## config.mk

```make
export PLATFORM = asap7
export DESIGN_NAME = fetch_decode_ctrl_flat
export DESIGN_NICKNAME = d
export VERILOG_FILES = /design/src/rtl/fetch_decode_ctrl_if.sv /design/src/rtl/fetch_decode_ctrl.sv /design/src/flat_wrapper.sv
export SDC_FILE = /design/constraint.sdc
export NUM_CORES = 1
export LEC_CHECK = 0
export ABC_AREA = 1
export BUFFER_PORTS_ARGS = -buffer_cell BUFx2_ASAP7_75t_R
export CORE_MARGIN = 1
export CORE_UTILIZATION = 25
export CORNER = WC
export CTS_BUF_LIST = BUFx8_ASAP7_75t_R
export DETAILED_ROUTE_END_ITERATION = 7
export PLACE_DENSITY = 0.52
export RECOVER_POWER = 100
export SYNTH_ARGS = -nofsm -noshare
export SYNTH_HDL_FRONTEND = slang
export SYNTH_SLANG_ARGS = --single-unit
```

## constraint.sdc

```tcl
# times in ps, capacitances in fF
create_clock -name clk -period 453 [get_ports clk]
set_clock_uncertainty 15 [all_clocks]
set_input_delay 90.6 -clock clk [delete_from_list [all_inputs] [get_ports clk]]
set_output_delay 90.6 -clock clk [all_outputs]
set_load 1 [all_outputs]
```

## src/rtl/fetch_decode_ctrl_if.sv

```systemverilog
// Sequencer-side bus of the lab processor: PC/ROM inputs, register-file,
// ALU and data-memory strobes, and status flags.
interface fetch_decode_ctrl_if #(
    parameter int PC_W    = 3,
    parameter int INSTR_W = 12
) ();
    logic               start;
    logic [PC_W-1:0]    pc_addr;
    logic [INSTR_W-1:0] instr_in;
    logic               pc_ld;
    logic [INSTR_W-1:0] ir_q;
    logic [2:0]         rf_raddr_a;
    logic [2:0]         rf_raddr_b;
    logic [2:0]         rf_waddr;
    logic               rf_we;
    logic               rf_wsel;
    logic               alu_op;
    logic [3:0]         dm_addr;
    logic               dm_we;
    logic               busy;
    logic               halted;
    logic               illegal;

    modport master (
        input  start, pc_addr, instr_in,
        output pc_ld, ir_q, rf_raddr_a, rf_raddr_b, rf_waddr, rf_we, rf_wsel,
               alu_op, dm_addr, dm_we, busy, halted, illegal
    );

    modport slave (
        output start, pc_addr, instr_in,
        input  pc_ld, ir_q, rf_raddr_a, rf_raddr_b, rf_waddr, rf_we, rf_wsel,
               alu_op, dm_addr, dm_we, busy, halted, illegal
    );
endinterface

```

## src/rtl/fetch_decode_ctrl.sv

```systemverilog
// Multi-cycle fetch/decode/execute sequencer for the 3-bit-PC lab processor.
// Optional single-step mode (step port, PAUSE state) under `FDC_STEP_MODE_EN.
module fetch_decode_ctrl #(
    parameter int PC_W         = 3,
    parameter int INSTR_W      = 12,
    parameter int MEM_LAT      = 1,
    parameter int HALT_ON_WRAP = 0
) (
    input  logic clk,
    input  logic reset,
`ifdef FDC_STEP_MODE_EN
    input  logic step,
`endif
    fetch_decode_ctrl_if.master bus
);

    typedef enum logic [2:0] {
        S_IDLE,
        S_FETCH,
        S_DECODE,
        S_EXEC,
        S_MEM,
        S_WB,
        S_HALT
`ifdef FDC_STEP_MODE_EN
        , S_PAUSE
`endif
    } state_t;

    localparam logic [2:0] OP_NOP   = 3'b000;
    localparam logic [2:0] OP_LOAD  = 3'b001;
    localparam logic [2:0] OP_STORE = 3'b010;
    localparam logic [2:0] OP_ADD   = 3'b011;
    localparam logic [2:0] OP_SUB   = 3'b100;
    localparam logic [2:0] OP_HALT  = 3'b111;

    localparam logic [PC_W-1:0] PC_LAST  = '1;
    localparam logic [1:0]      LAT_LAST = 2'(MEM_LAT - 1);

    state_t             state, state_nxt, resume;
    logic [INSTR_W-1:0] ir_q;
    logic [PC_W-1:0]    pc_cur;
    logic [1:0]         lat_cnt;
    logic               illegal_q;

    logic [2:0] op, fld_r, fld_a, fld_b;
    logic [3:0] fld_addr;
    logic       op_illegal;

    assign op         = ir_q[11:9];
    assign fld_r      = ir_q[8:6];
    assign fld_a      = ir_q[5:3];
    assign fld_b      = ir_q[2:0];
    assign fld_addr   = ir_q[3:0];
    assign op_illegal = (op == 3'b101) || (op == 3'b110);

    // Where a completed instruction goes: halt at the top address when
    // wrap-halting is enabled, otherwise on to the next fetch (or pause).
    always_comb begin
        resume = S_FETCH;
`ifdef FDC_STEP_MODE_EN
        resume = S_PAUSE;
`endif
        if (HALT_ON_WRAP != 0 && pc_cur == PC_LAST) begin
            resume = S_HALT;
        end
    end

    always_ff @(posedge clk or posedge reset) begin
        if (reset) begin
            state <= S_IDLE;
        end else begin
            state <= state_nxt;
        end
    end

    always_comb begin
        state_nxt = state;
        case (state)
            S_IDLE:   if (bus.start) state_nxt = S_FETCH;
            S_FETCH:  state_nxt = S_DECODE;
            S_DECODE: begin
                case (op)
                    OP_NOP:                  state_nxt = resume;
                    OP_LOAD:                 state_nxt = S_MEM;
                    OP_STORE, OP_ADD, OP_SUB: state_nxt = S_EXEC;
                    default:                 state_nxt = S_HALT;
                endcase
            end
            S_EXEC:   state_nxt = resume;
            S_MEM:    if (lat_cnt == LAT_LAST) state_nxt = S_WB;
            S_WB:     state_nxt = resume;
            S_HALT:   state_nxt = S_HALT;
`ifdef FDC_STEP_MODE_EN
            S_PAUSE:  if (step) state_nxt = S_FETCH;
`endif
            default:  state_nxt = S_IDLE;
        endcase
    end

    always_ff @(posedge clk or posedge reset) begin
        if (reset) begin
            ir_q      <= '0;
            pc_cur    <= '0;
            lat_cnt   <= '0;
            illegal_q <= 1'b0;
        end else begin
            if (state == S_FETCH) begin
                ir_q   <= bus.instr_in;
                pc_cur <= bus.pc_addr;
            end
            if (state == S_MEM) begin
                lat_cnt <= (lat_cnt == LAT_LAST) ? 2'd0 : lat_cnt + 2'd1;
            end
            if (state == S_DECODE && op_illegal) begin
                illegal_q <= 1'b1;
            end
        end
    end

    // Moore outputs decoded from state and the held instruction.
    always_comb begin
        bus.pc_ld      = 1'b0;
        bus.rf_raddr_a = 3'd0;
        bus.rf_raddr_b = 3'd0;
        bus.rf_waddr   = 3'd0;
        bus.rf_we      = 1'b0;
        bus.rf_wsel    = 1'b0;
        bus.alu_op     = 1'b0;
        bus.dm_addr    = 4'd0;
        bus.dm_we      = 1'b0;
        bus.busy       = 1'b0;
        case (state)
            S_FETCH:  bus.busy = 1'b1;
            S_DECODE: begin
                bus.busy  = 1'b1;
                bus.pc_ld = 1'b1;
            end
            S_EXEC: begin
                bus.busy = 1'b1;
                if (op == OP_STORE) begin
                    bus.rf_raddr_a = fld_r;
                    bus.dm_addr    = fld_addr;
                    bus.dm_we      = 1'b1;
                end else begin
                    bus.rf_raddr_a = fld_a;
                    bus.rf_raddr_b = fld_b;
                    bus.alu_op     = (op == OP_SUB);
                    bus.rf_waddr   = fld_r;
                    bus.rf_we      = 1'b1;
                end
            end
            S_MEM: begin
                bus.busy    = 1'b1;
                bus.dm_addr = fld_addr;
            end
            S_WB: begin
                bus.busy     = 1'b1;
                bus.dm_addr  = fld_addr;
                bus.rf_waddr = fld_r;
                bus.rf_wsel  = 1'b1;
                bus.rf_we    = 1'b1;
            end
            default: ;
        endcase
    end

    assign bus.ir_q    = ir_q;
    assign bus.halted  = (state == S_HALT);
    assign bus.illegal = illegal_q;

endmodule

```

## src/flat_wrapper.sv

```systemverilog
// flat-port wrapper written by rule: the top's interface ports become plain ports
module fetch_decode_ctrl_flat 
#(
    parameter int PC_W         = 3,
    parameter int INSTR_W      = 12,
    parameter int MEM_LAT      = 1,
    parameter int HALT_ON_WRAP = 0
)
  (clk, reset, bus_start, bus_pc_addr, bus_instr_in, bus_pc_ld, bus_ir_q, bus_rf_raddr_a, bus_rf_raddr_b, bus_rf_waddr, bus_rf_we, bus_rf_wsel, bus_alu_op, bus_dm_addr, bus_dm_we, bus_busy, bus_halted, bus_illegal);
  fetch_decode_ctrl_if #(.PC_W(PC_W), .INSTR_W(INSTR_W)) bus_i ();
  input  logic clk;
  input  logic reset;
  input wire logic [$bits(bus_i.start)-1:0] bus_start;
  input wire logic [$bits(bus_i.pc_addr)-1:0] bus_pc_addr;
  input wire logic [$bits(bus_i.instr_in)-1:0] bus_instr_in;
  output wire logic [$bits(bus_i.pc_ld)-1:0] bus_pc_ld;
  output wire logic [$bits(bus_i.ir_q)-1:0] bus_ir_q;
  output wire logic [$bits(bus_i.rf_raddr_a)-1:0] bus_rf_raddr_a;
  output wire logic [$bits(bus_i.rf_raddr_b)-1:0] bus_rf_raddr_b;
  output wire logic [$bits(bus_i.rf_waddr)-1:0] bus_rf_waddr;
  output wire logic [$bits(bus_i.rf_we)-1:0] bus_rf_we;
  output wire logic [$bits(bus_i.rf_wsel)-1:0] bus_rf_wsel;
  output wire logic [$bits(bus_i.alu_op)-1:0] bus_alu_op;
  output wire logic [$bits(bus_i.dm_addr)-1:0] bus_dm_addr;
  output wire logic [$bits(bus_i.dm_we)-1:0] bus_dm_we;
  output wire logic [$bits(bus_i.busy)-1:0] bus_busy;
  output wire logic [$bits(bus_i.halted)-1:0] bus_halted;
  output wire logic [$bits(bus_i.illegal)-1:0] bus_illegal;
  assign bus_i.start = bus_start;
  assign bus_i.pc_addr = bus_pc_addr;
  assign bus_i.instr_in = bus_instr_in;
  assign bus_pc_ld = bus_i.pc_ld;
  assign bus_ir_q = bus_i.ir_q;
  assign bus_rf_raddr_a = bus_i.rf_raddr_a;
  assign bus_rf_raddr_b = bus_i.rf_raddr_b;
  assign bus_rf_waddr = bus_i.rf_waddr;
  assign bus_rf_we = bus_i.rf_we;
  assign bus_rf_wsel = bus_i.rf_wsel;
  assign bus_alu_op = bus_i.alu_op;
  assign bus_dm_addr = bus_i.dm_addr;
  assign bus_dm_we = bus_i.dm_we;
  assign bus_busy = bus_i.busy;
  assign bus_halted = bus_i.halted;
  assign bus_illegal = bus_i.illegal;
  fetch_decode_ctrl #(.PC_W(PC_W), .INSTR_W(INSTR_W), .MEM_LAT(MEM_LAT), .HALT_ON_WRAP(HALT_ON_WRAP)) u_core (.clk(clk), .reset(reset), .bus(bus_i));
endmodule
```

==> metrics.log, run 1 <==
INFO  metric finalInstanceArea = ~25 um2
INFO  metric design.portCount = 51
INFO  metric core = between 70 and 80 um2
INFO  metric vias_per_cell = roughly 4.9
INFO  metric finalSetupViolations = 0
INFO  metric path_clk_slew = 21 ps
INFO  metric rr_worst_depth = 6
INFO  metric dieWidth = 10.5 um
INFO  metric combinational_family_with_the_most_area_after_synthesis = simple AND/OR/NAND/NOR gates
INFO  metric number_of_global_route_vias_before_repair = 1,324
INFO  metric final.min_clock_period = 450 ps
INFO  metric crit_path_max_fanout = 7
INFO  metric pins_over_slew_limit = 0
INFO  metric first_iter_violations = 15
INFO  metric critical_path.reg2reg.endpoint = u_core.bus.ir_q[4]$_DFFE_PP0P_
INFO  metric path_class = register to output port
INFO  metric maxCapViolations = 0
INFO  metric crit_arrival = approximately 340 ps
INFO  metric overflow = 0
INFO  metric avgRoutedWirePerCell = 1.37 um
INFO  metric drive_above_1_share = 42.2%
INFO  metric crit_path_end_kind = output port
INFO  metric p_leak = 269 nW
INFO  metric row_count = 31
INFO  metric synth_cell_type_count = 25
INFO  metric regToRegStartpoint = u_core.state[0]$_DFFE_PP0P_
INFO  metric cts_hold_buf = 0
INFO  metric synthesis.yosys.warnings = 1
INFO  metric cp_data_required_time = around 350 ps
INFO  metric power.density_cell_area = 11,100 nW/um2
INFO  metric reg2reg_slack = 19 ps
INFO  metric sum_of_internal_switching_and_leakage_power = between 0.2 and 0.3 mW
INFO  metric drc_errors = 0
INFO  metric tritoncts_num_sinks = 18
INFO  metric ys_seq_elements = 18
INFO  metric dp_hpwl = 302 um
INFO  metric outcome = finished clean
INFO  metric insertedDiodeCount = 0
INFO  metric critical_path.cell_chain = INVx4, AND3x4, NAND2x2, NOR2x1, BUFx3
INFO  metric vias = 1,317
INFO  metric synth_compound_area_share = between 15 and 20%
INFO  metric chipHeight = approximately 10 um
INFO  metric layout_cells_excl_fill = 268
INFO  metric hold_slack = 43.1 ps
INFO  metric adder_cell_share_of_the_synthesized_area = 0%
INFO  metric post-route-period-util = 99.4%
INFO  metric tritoncts.num_buffers = 3
INFO  metric cts_root_buffer = BUFx8
INFO  metric global_route.usage.m2 = 9.84%
INFO  metric gr-max-usage-layer = M2
INFO  metric synth.cell_area = 18.0 um2
INFO  metric layout.nets = 225
INFO  metric final_antenna_net_count = 0
INFO  metric htree_num_levels = 1
INFO  metric yosys.area_share.xor_xnor = 1.78%
INFO  metric max_freq = 2.22 GHz
INFO  metric final-hold-violation-count = 0
INFO  metric cp-start-kind = register
INFO  metric cts_tree = built
INFO  metric first_pass_grt_wire_length = 607 um
INFO  metric wl = 368 um
INFO  metric syn_inst = 130
INFO  metric crit_path_top_delay_cell = DFFASRHQNx1
INFO  metric cts-root-to-sink-buffers = 2
INFO  metric grt.total_usage = 4.30%
INFO  metric groute.layer.m3.usage = about 7.5%
INFO  metric tightest_slew = around 240 ps
INFO  metric placement.io_buffers = 47
INFO  metric ir_worst_vdd = between 0.002 and 0.0025 V
INFO  metric rsz0062_at_grt = yes
INFO  metric grt_util_m4 = 1.84%
INFO  metric synth.avg_cell_area = 0.139 um2
INFO  metric detail_route.first_pass.iterations = 2
INFO  metric hold_start = bus_instr_in[10]
INFO  metric place.gp.congestion = 0.509
INFO  metric place_area = 23.9 um2
INFO  metric min-delay-path-class = input port to register
INFO  metric crit_start = u_core.state[0]$_DFFE_PP0P_
INFO  metric slowest_delay = 111 ps
INFO  metric synth-simple-area-share = 29.6%
INFO  metric grt_start_max_net_pins = 19
INFO  metric insertion_delay = 62 ps
INFO  metric crit_path_end = bus_rf_raddr_b[0]
INFO  metric area_growth_syn_to_layout = 39.2%
INFO  metric die_area = around 110 um2
INFO  metric dp_cell_count = 259
INFO  metric synth_sequential_area_ratio = between 30% and 40%
INFO  metric worst_slew_margin_rel = 23.7%
INFO  metric initial_utilization = 25.6%
## sequential cells by signal (all words and copies together), names as in the netlist
| name | cells |
|---|---|
| u_core.bus.ir_q | 12 |
| u_core.state | 3 |
| u_core.lat_cnt | 2 |
| u_core.bus.illegal | 1 |
## critical path: cells and delay by family, from the launching register on
kind	cells	cell delay, ps
buffers and inverters	2	52
flip-flops	1	111
AND/OR/NAND/NOR	3	118
## routing by layer
layer	share of wire, %	wire length [um]
M5	6.8	25
M7	0	0
M2	40	146
M6	0	0
M4	8.7	32
M3	45	165
## timing repair
item                                    in CTS  in global routing
pin swaps                                    3                  2
endpoints found under the setup margin      16                 15
setup buffers                                5                  0
gates resized for setup                      3                 11
hold endpoints to repair                     0                  0
## synthesized netlist by cell type (all sizes together)
library cell	count	area (um2)
OAI21	17	1.98
OR3	2	0.175
TIEHI	1	0.0437
INV	23	1.15
XNOR2	1	0.160
XOR2	1	0.160
AOI21	11	1.28
AO21	2	0.175
NAND2	30	3.21
AND3	3	0.379
NAND3	1	0.292
OAI22	1	0.146
DFFASRHQN	18	6.82
AND2	3	0.262
BUF	5	0.758
NOR2	11	1.02
## kinds of logic after synthesis
logic type	count (synthesis)
AO/OA/AOI/OAI	31
XOR/XNOR	2
buffers and inverters	28
flip-flops	18
other	1
AND/OR/NAND/NOR	50
## worst min-delay path by stage
stage | depth (start not counted) | slack (ps) | to
floorplan | 1 | 63 | u_core.bus.illegal$_DFFE_PP0P_
global placement | 1 | 66 | u_core.bus.illegal$_DFFE_PP0P_
detailed placement | 1 | 67 | u_core.bus.ir_q[5]$_DFFE_PP0P_
CTS | 3 | 42 | u_core.bus.ir_q[6]$_DFFE_PP0P_
global route | 3 | 44 | u_core.bus.ir_q[8]$_DFFE_PP0P_
finish | 3 | 43 | u_core.bus.ir_q[10]$_DFFE_PP0P_
## placed cells by master (no fill, tap or decap)
| cell | netlist | routed |
|---|---|---|
| BUFx2 | 0 | 48 |
| NAND2x1 | 20 | 22 |
| DFFASRHQNx1 | 18 | 18 |
| TIEHIx1 | 1 | 18 |
| INVx1 | 18 | 17 |
| OAI21x1 | 17 | 17 |
| AOI21x1 | 11 | 11 |
| BUFx3 | 1 | 11 |
| NOR2x1 | 10 | 9 |
| NAND2x2 | 10 | 8 |
| BUFx8 | 0 | 4 |
| INVx3 | 3 | 3 |
| AND2x2 | 3 | 3 |
| NOR2x2 | 1 | 2 |
| AND3x1 | 2 | 2 |
| AO21x1 | 2 | 2 |
| OR3x1 | 2 | 2 |
| INVx2 | 1 | 2 |
| XOR2x2 | 1 | 1 |
| INVx4 | 1 | 1 |
| OAI22x1 | 1 | 1 |
| XNOR2x2 | 1 | 1 |
| NAND3x2 | 1 | 1 |
| AND3x4 | 1 | 1 |
| BUFx6f | 2 | 1 |
## report_power, final
| part | switching (mW) | internal (mW) | leakage [nW] |
|---|---|---|---|
| clock network | 0.0121 | 0.0234 | 13.2 |
| logic | 0.0923 | 0.0723 | 214 |
| registers | 0.0192 | 0.0590 | 41.3 |
| total | 0.124 | 0.155 | 269 |
## stage by stage
step	setup WS (ps)	TNS, ps	utilization (%)
floorplan	78.3	0	-
global placement	52.7	0	33.9
detailed placement	52.0	0	33.9
CTS	0.122	0	35.6
global route	-9.71	-79.6	35.6
finish	2.71	0	35.6
## area by class of cell
type                       count  area (um2)
clock buffer                   4       0.700
fill                         395        45.4
inverter                      23        1.17
multi-input combinational     83        9.19
sequential                    18        6.82
tap                           62        1.81
tie                           18       0.787
timing repair buffer          60        4.61
Power figures use the tool's default switching activity.
==> run 2: changes to the inputs <==
--- a/config.mk
+++ b/config.mk
@@ -13,7 +13,6 @@
 export CTS_BUF_LIST = BUFx8_ASAP7_75t_R
 export DETAILED_ROUTE_END_ITERATION = 7
 export PLACE_DENSITY = 0.52
-export RECOVER_POWER = 100
 export SYNTH_ARGS = -nofsm -noshare
 export SYNTH_HDL_FRONTEND = slang
 export SYNTH_SLANG_ARGS = --single-unit
==> run 2 against run 1 <==
Setup slack about the same. Global-route usage did not move. Power increased by 0.97%. Critical path depth stayed put. Flip-flop and latch count is the same. Core utilization rose by 0.31 points. Clock power barely moved. Sequential share of layout area shrank 0.24 points. First-iteration DRC count unchanged. Wire length up 0.27%. Non-clock buffer count stayed put. Critical path type unchanged. Highest routed layer unchanged.
==> metrics.log, run 2 (same netlist as run 1, synthesis figures left out) <==
INFO  metric outcome = finished clean
INFO  metric worstHoldPathCells = 3
INFO  metric dp_worst_setup_slack = 52.0 ps
INFO  metric top_register_by_number_of_flip_flops = u_core.bus.ir_q
INFO  metric worst_slew_margin_rel = 23.7%
INFO  metric final_core_utilization = 35.9%
INFO  metric cts-root-to-sink-buffers = 2
INFO  metric tritoncts.num_buffers = 3
INFO  metric ir_worst_vdd = ~0.0023 V
INFO  metric cp_data_required_time = 347 ps
INFO  metric final.min_clock_period = 450 ps
INFO  metric path_class = register to output port
INFO  metric cts_tree = built
INFO  metric initial_utilization = 25.6%
INFO  metric cp-start-kind = register
INFO  metric die_area = 110 um2
INFO  metric regToRegStartpoint = u_core.state[0]$_DFFE_PP0P_
INFO  metric insertedDiodeCount = 0
INFO  metric hold_start = bus_instr_in[6]
INFO  metric placement.io_buffers = 47
INFO  metric core = 70.5 um2
INFO  metric layout.nets = 225
INFO  metric crit_path_end_kind = output port
INFO  metric crit_path_top_delay_cell = DFFASRHQNx1
INFO  metric tritoncts_num_sinks = 18
INFO  metric final_antenna_net_count = 0
INFO  metric detail_route.first_pass.iterations = 2
INFO  metric dp_hpwl = 302 um
INFO  metric avgRoutedWirePerCell = 1.38 um
INFO  metric reg2reg_slack = between 60 and 70 ps
INFO  metric insertion_delay = around 62 ps
INFO  metric layout_cells_excl_fill = 268
INFO  metric tightest_slew = 244 ps
INFO  metric layout_commonest_cell = BUFx2
INFO  metric vias = 1,321
INFO  metric final-hold-violation-count = 0
INFO  metric htree_num_levels = 1
INFO  metric row_count = 31
INFO  metric sum_of_internal_switching_and_leakage_power = 0.281 mW
INFO  metric chipHeight = 10.5 um
INFO  metric worstHoldEndpoint = u_core.bus.ir_q[6]$_DFFE_PP0P_
INFO  metric power.density_cell_area = 11,100 nW/um2
INFO  metric pins_over_slew_limit = 0
INFO  metric dp_cell_count = 259
INFO  metric finalInstanceArea = 25.3 um2
INFO  metric max_freq = 2.22 GHz
INFO  metric grt_start_max_net_pins = 19
INFO  metric dieWidth = 10.5 um
INFO  metric drive_above_1_share = a little over two fifths
INFO  metric design.portCount = 51
INFO  metric drc_errors = 0
INFO  metric number_of_global_route_vias_before_repair = 1,324
INFO  metric largest_reg_flops = 12
INFO  metric finalSetupViolations = 0
INFO  metric place.gp.congestion = just over 0.5
INFO  metric post-route-period-util = 99.4%
INFO  metric min-delay-path-class = input port to register
INFO  metric critical_path.reg2reg.endpoint = u_core.bus.ir_q[4]$_DFFE_PP0P_
INFO  metric cts_hold_buf = 0
INFO  metric grt.total_usage = 4.30%
INFO  metric area_growth_syn_to_layout = 40.4%
INFO  metric first_iter_violations = 15
INFO  metric wl = 369 um
INFO  metric final.setup.tns = 0 ps
INFO  metric cts_root_buffer = BUFx8
INFO  metric place_area = 23.9 um2
INFO  metric p_leak = 272 nW
INFO  metric rr_worst_depth = 6
INFO  metric hold_slack = 43.0 ps
INFO  metric crit_arrival = 345 ps
INFO  metric overflow = 0
INFO  metric first_pass_grt_wire_length = 607 um
INFO  metric rsz0062_at_grt = yes
INFO  metric layout_common_cells = BUFx2 (47), NAND2x1 (19), DFFASRHQNx1 (18), TIEHIx1 (18)
INFO  metric reg_top3 = u_core.bus.ir_q (12), u_core.state (3), u_core.lat_cnt (2)
INFO  metric crit_path_max_fanout = 7
INFO  metric maxCapViolations = 0
INFO  metric vias_per_cell = a little under 5
INFO  metric critical_path.cell_chain = INVx4, AND3x4, NAND2x2, NOR2x1, BUFx3
INFO  metric path_clk_slew = around 21 ps
INFO  metric setup_ws = 2.75 ps
INFO  metric slowest_delay = 111 ps
run 2: changes by cell type in the layout (fill, tap and decap cells not counted):
cell | before | now
BUFx5 | 0 | 1
NAND2x1 | 22 | 19
BUFx2 | 48 | 47
NAND2x2 | 8 | 11
run 2: worst max-delay path: cells and delay by family, from the launching register on:
family	cells	cell delay (ps)
buffers and inverters	2	52
flip-flops	1	111
AND/OR/NAND/NOR	3	118
run 2: layout make-up:
cell class | instances | area [um2]
inverter | 23 | 1.17
fill | 395 | 45.2
tie | 18 | 0.787
multi-input combinational | 83 | 9.36
tap | 62 | 1.81
timing repair buffer | 60 | 4.65
clock buffer | 4 | 0.700
sequential | 18 | 6.82
run 2: worst max-delay path by stage:
stage / startpoint / slack [ps] / depth (start not counted) / end
2_1_floorplan: u_core.bus.ir_q[9]$_DFFE_PP0P_ / 78 / 4 / bus_dm_addr[0]
3_3_place_gp: u_core.state[1]$_DFFE_PP0P_ / 53 / 5 / bus_rf_waddr[1]
3_5_place_dp: u_core.state[1]$_DFFE_PP0P_ / 52 / 5 / bus_rf_waddr[0]
4_1_cts: u_core.state[2]$_DFFE_PP0P_ / 0.1 / 4 / bus_rf_raddr_b[0]
5_1_grt: u_core.state[0]$_DFFE_PP0P_ / -10 / 5 / bus_rf_raddr_b[1]
6_report: u_core.state[0]$_DFFE_PP0P_ / 3 / 5 / bus_rf_raddr_b[0]
run 2: power breakdown:
group	switching [mW]	total, mW	internal (mW)
Clock	0.0122	0.0356	0.0234
Sequential	0.0192	0.0782	0.0590
Combinational	0.0939	0.167	0.0733
Total	0.125	0.281	0.156
run 2: routing by layer:
metal,GRT usage (%),wire (um)
M4,1.84,32
M5,2.07,25
M6,0,0
M7,0,0
M2,9.84,145
M3,7.53,165
run 2: timing repair:
item / CTS / global route
pin swaps: 3 / 2
setup endpoints to repair: 16 / 15
setup buffers: 5 / 0
resized for setup: 3 / 11
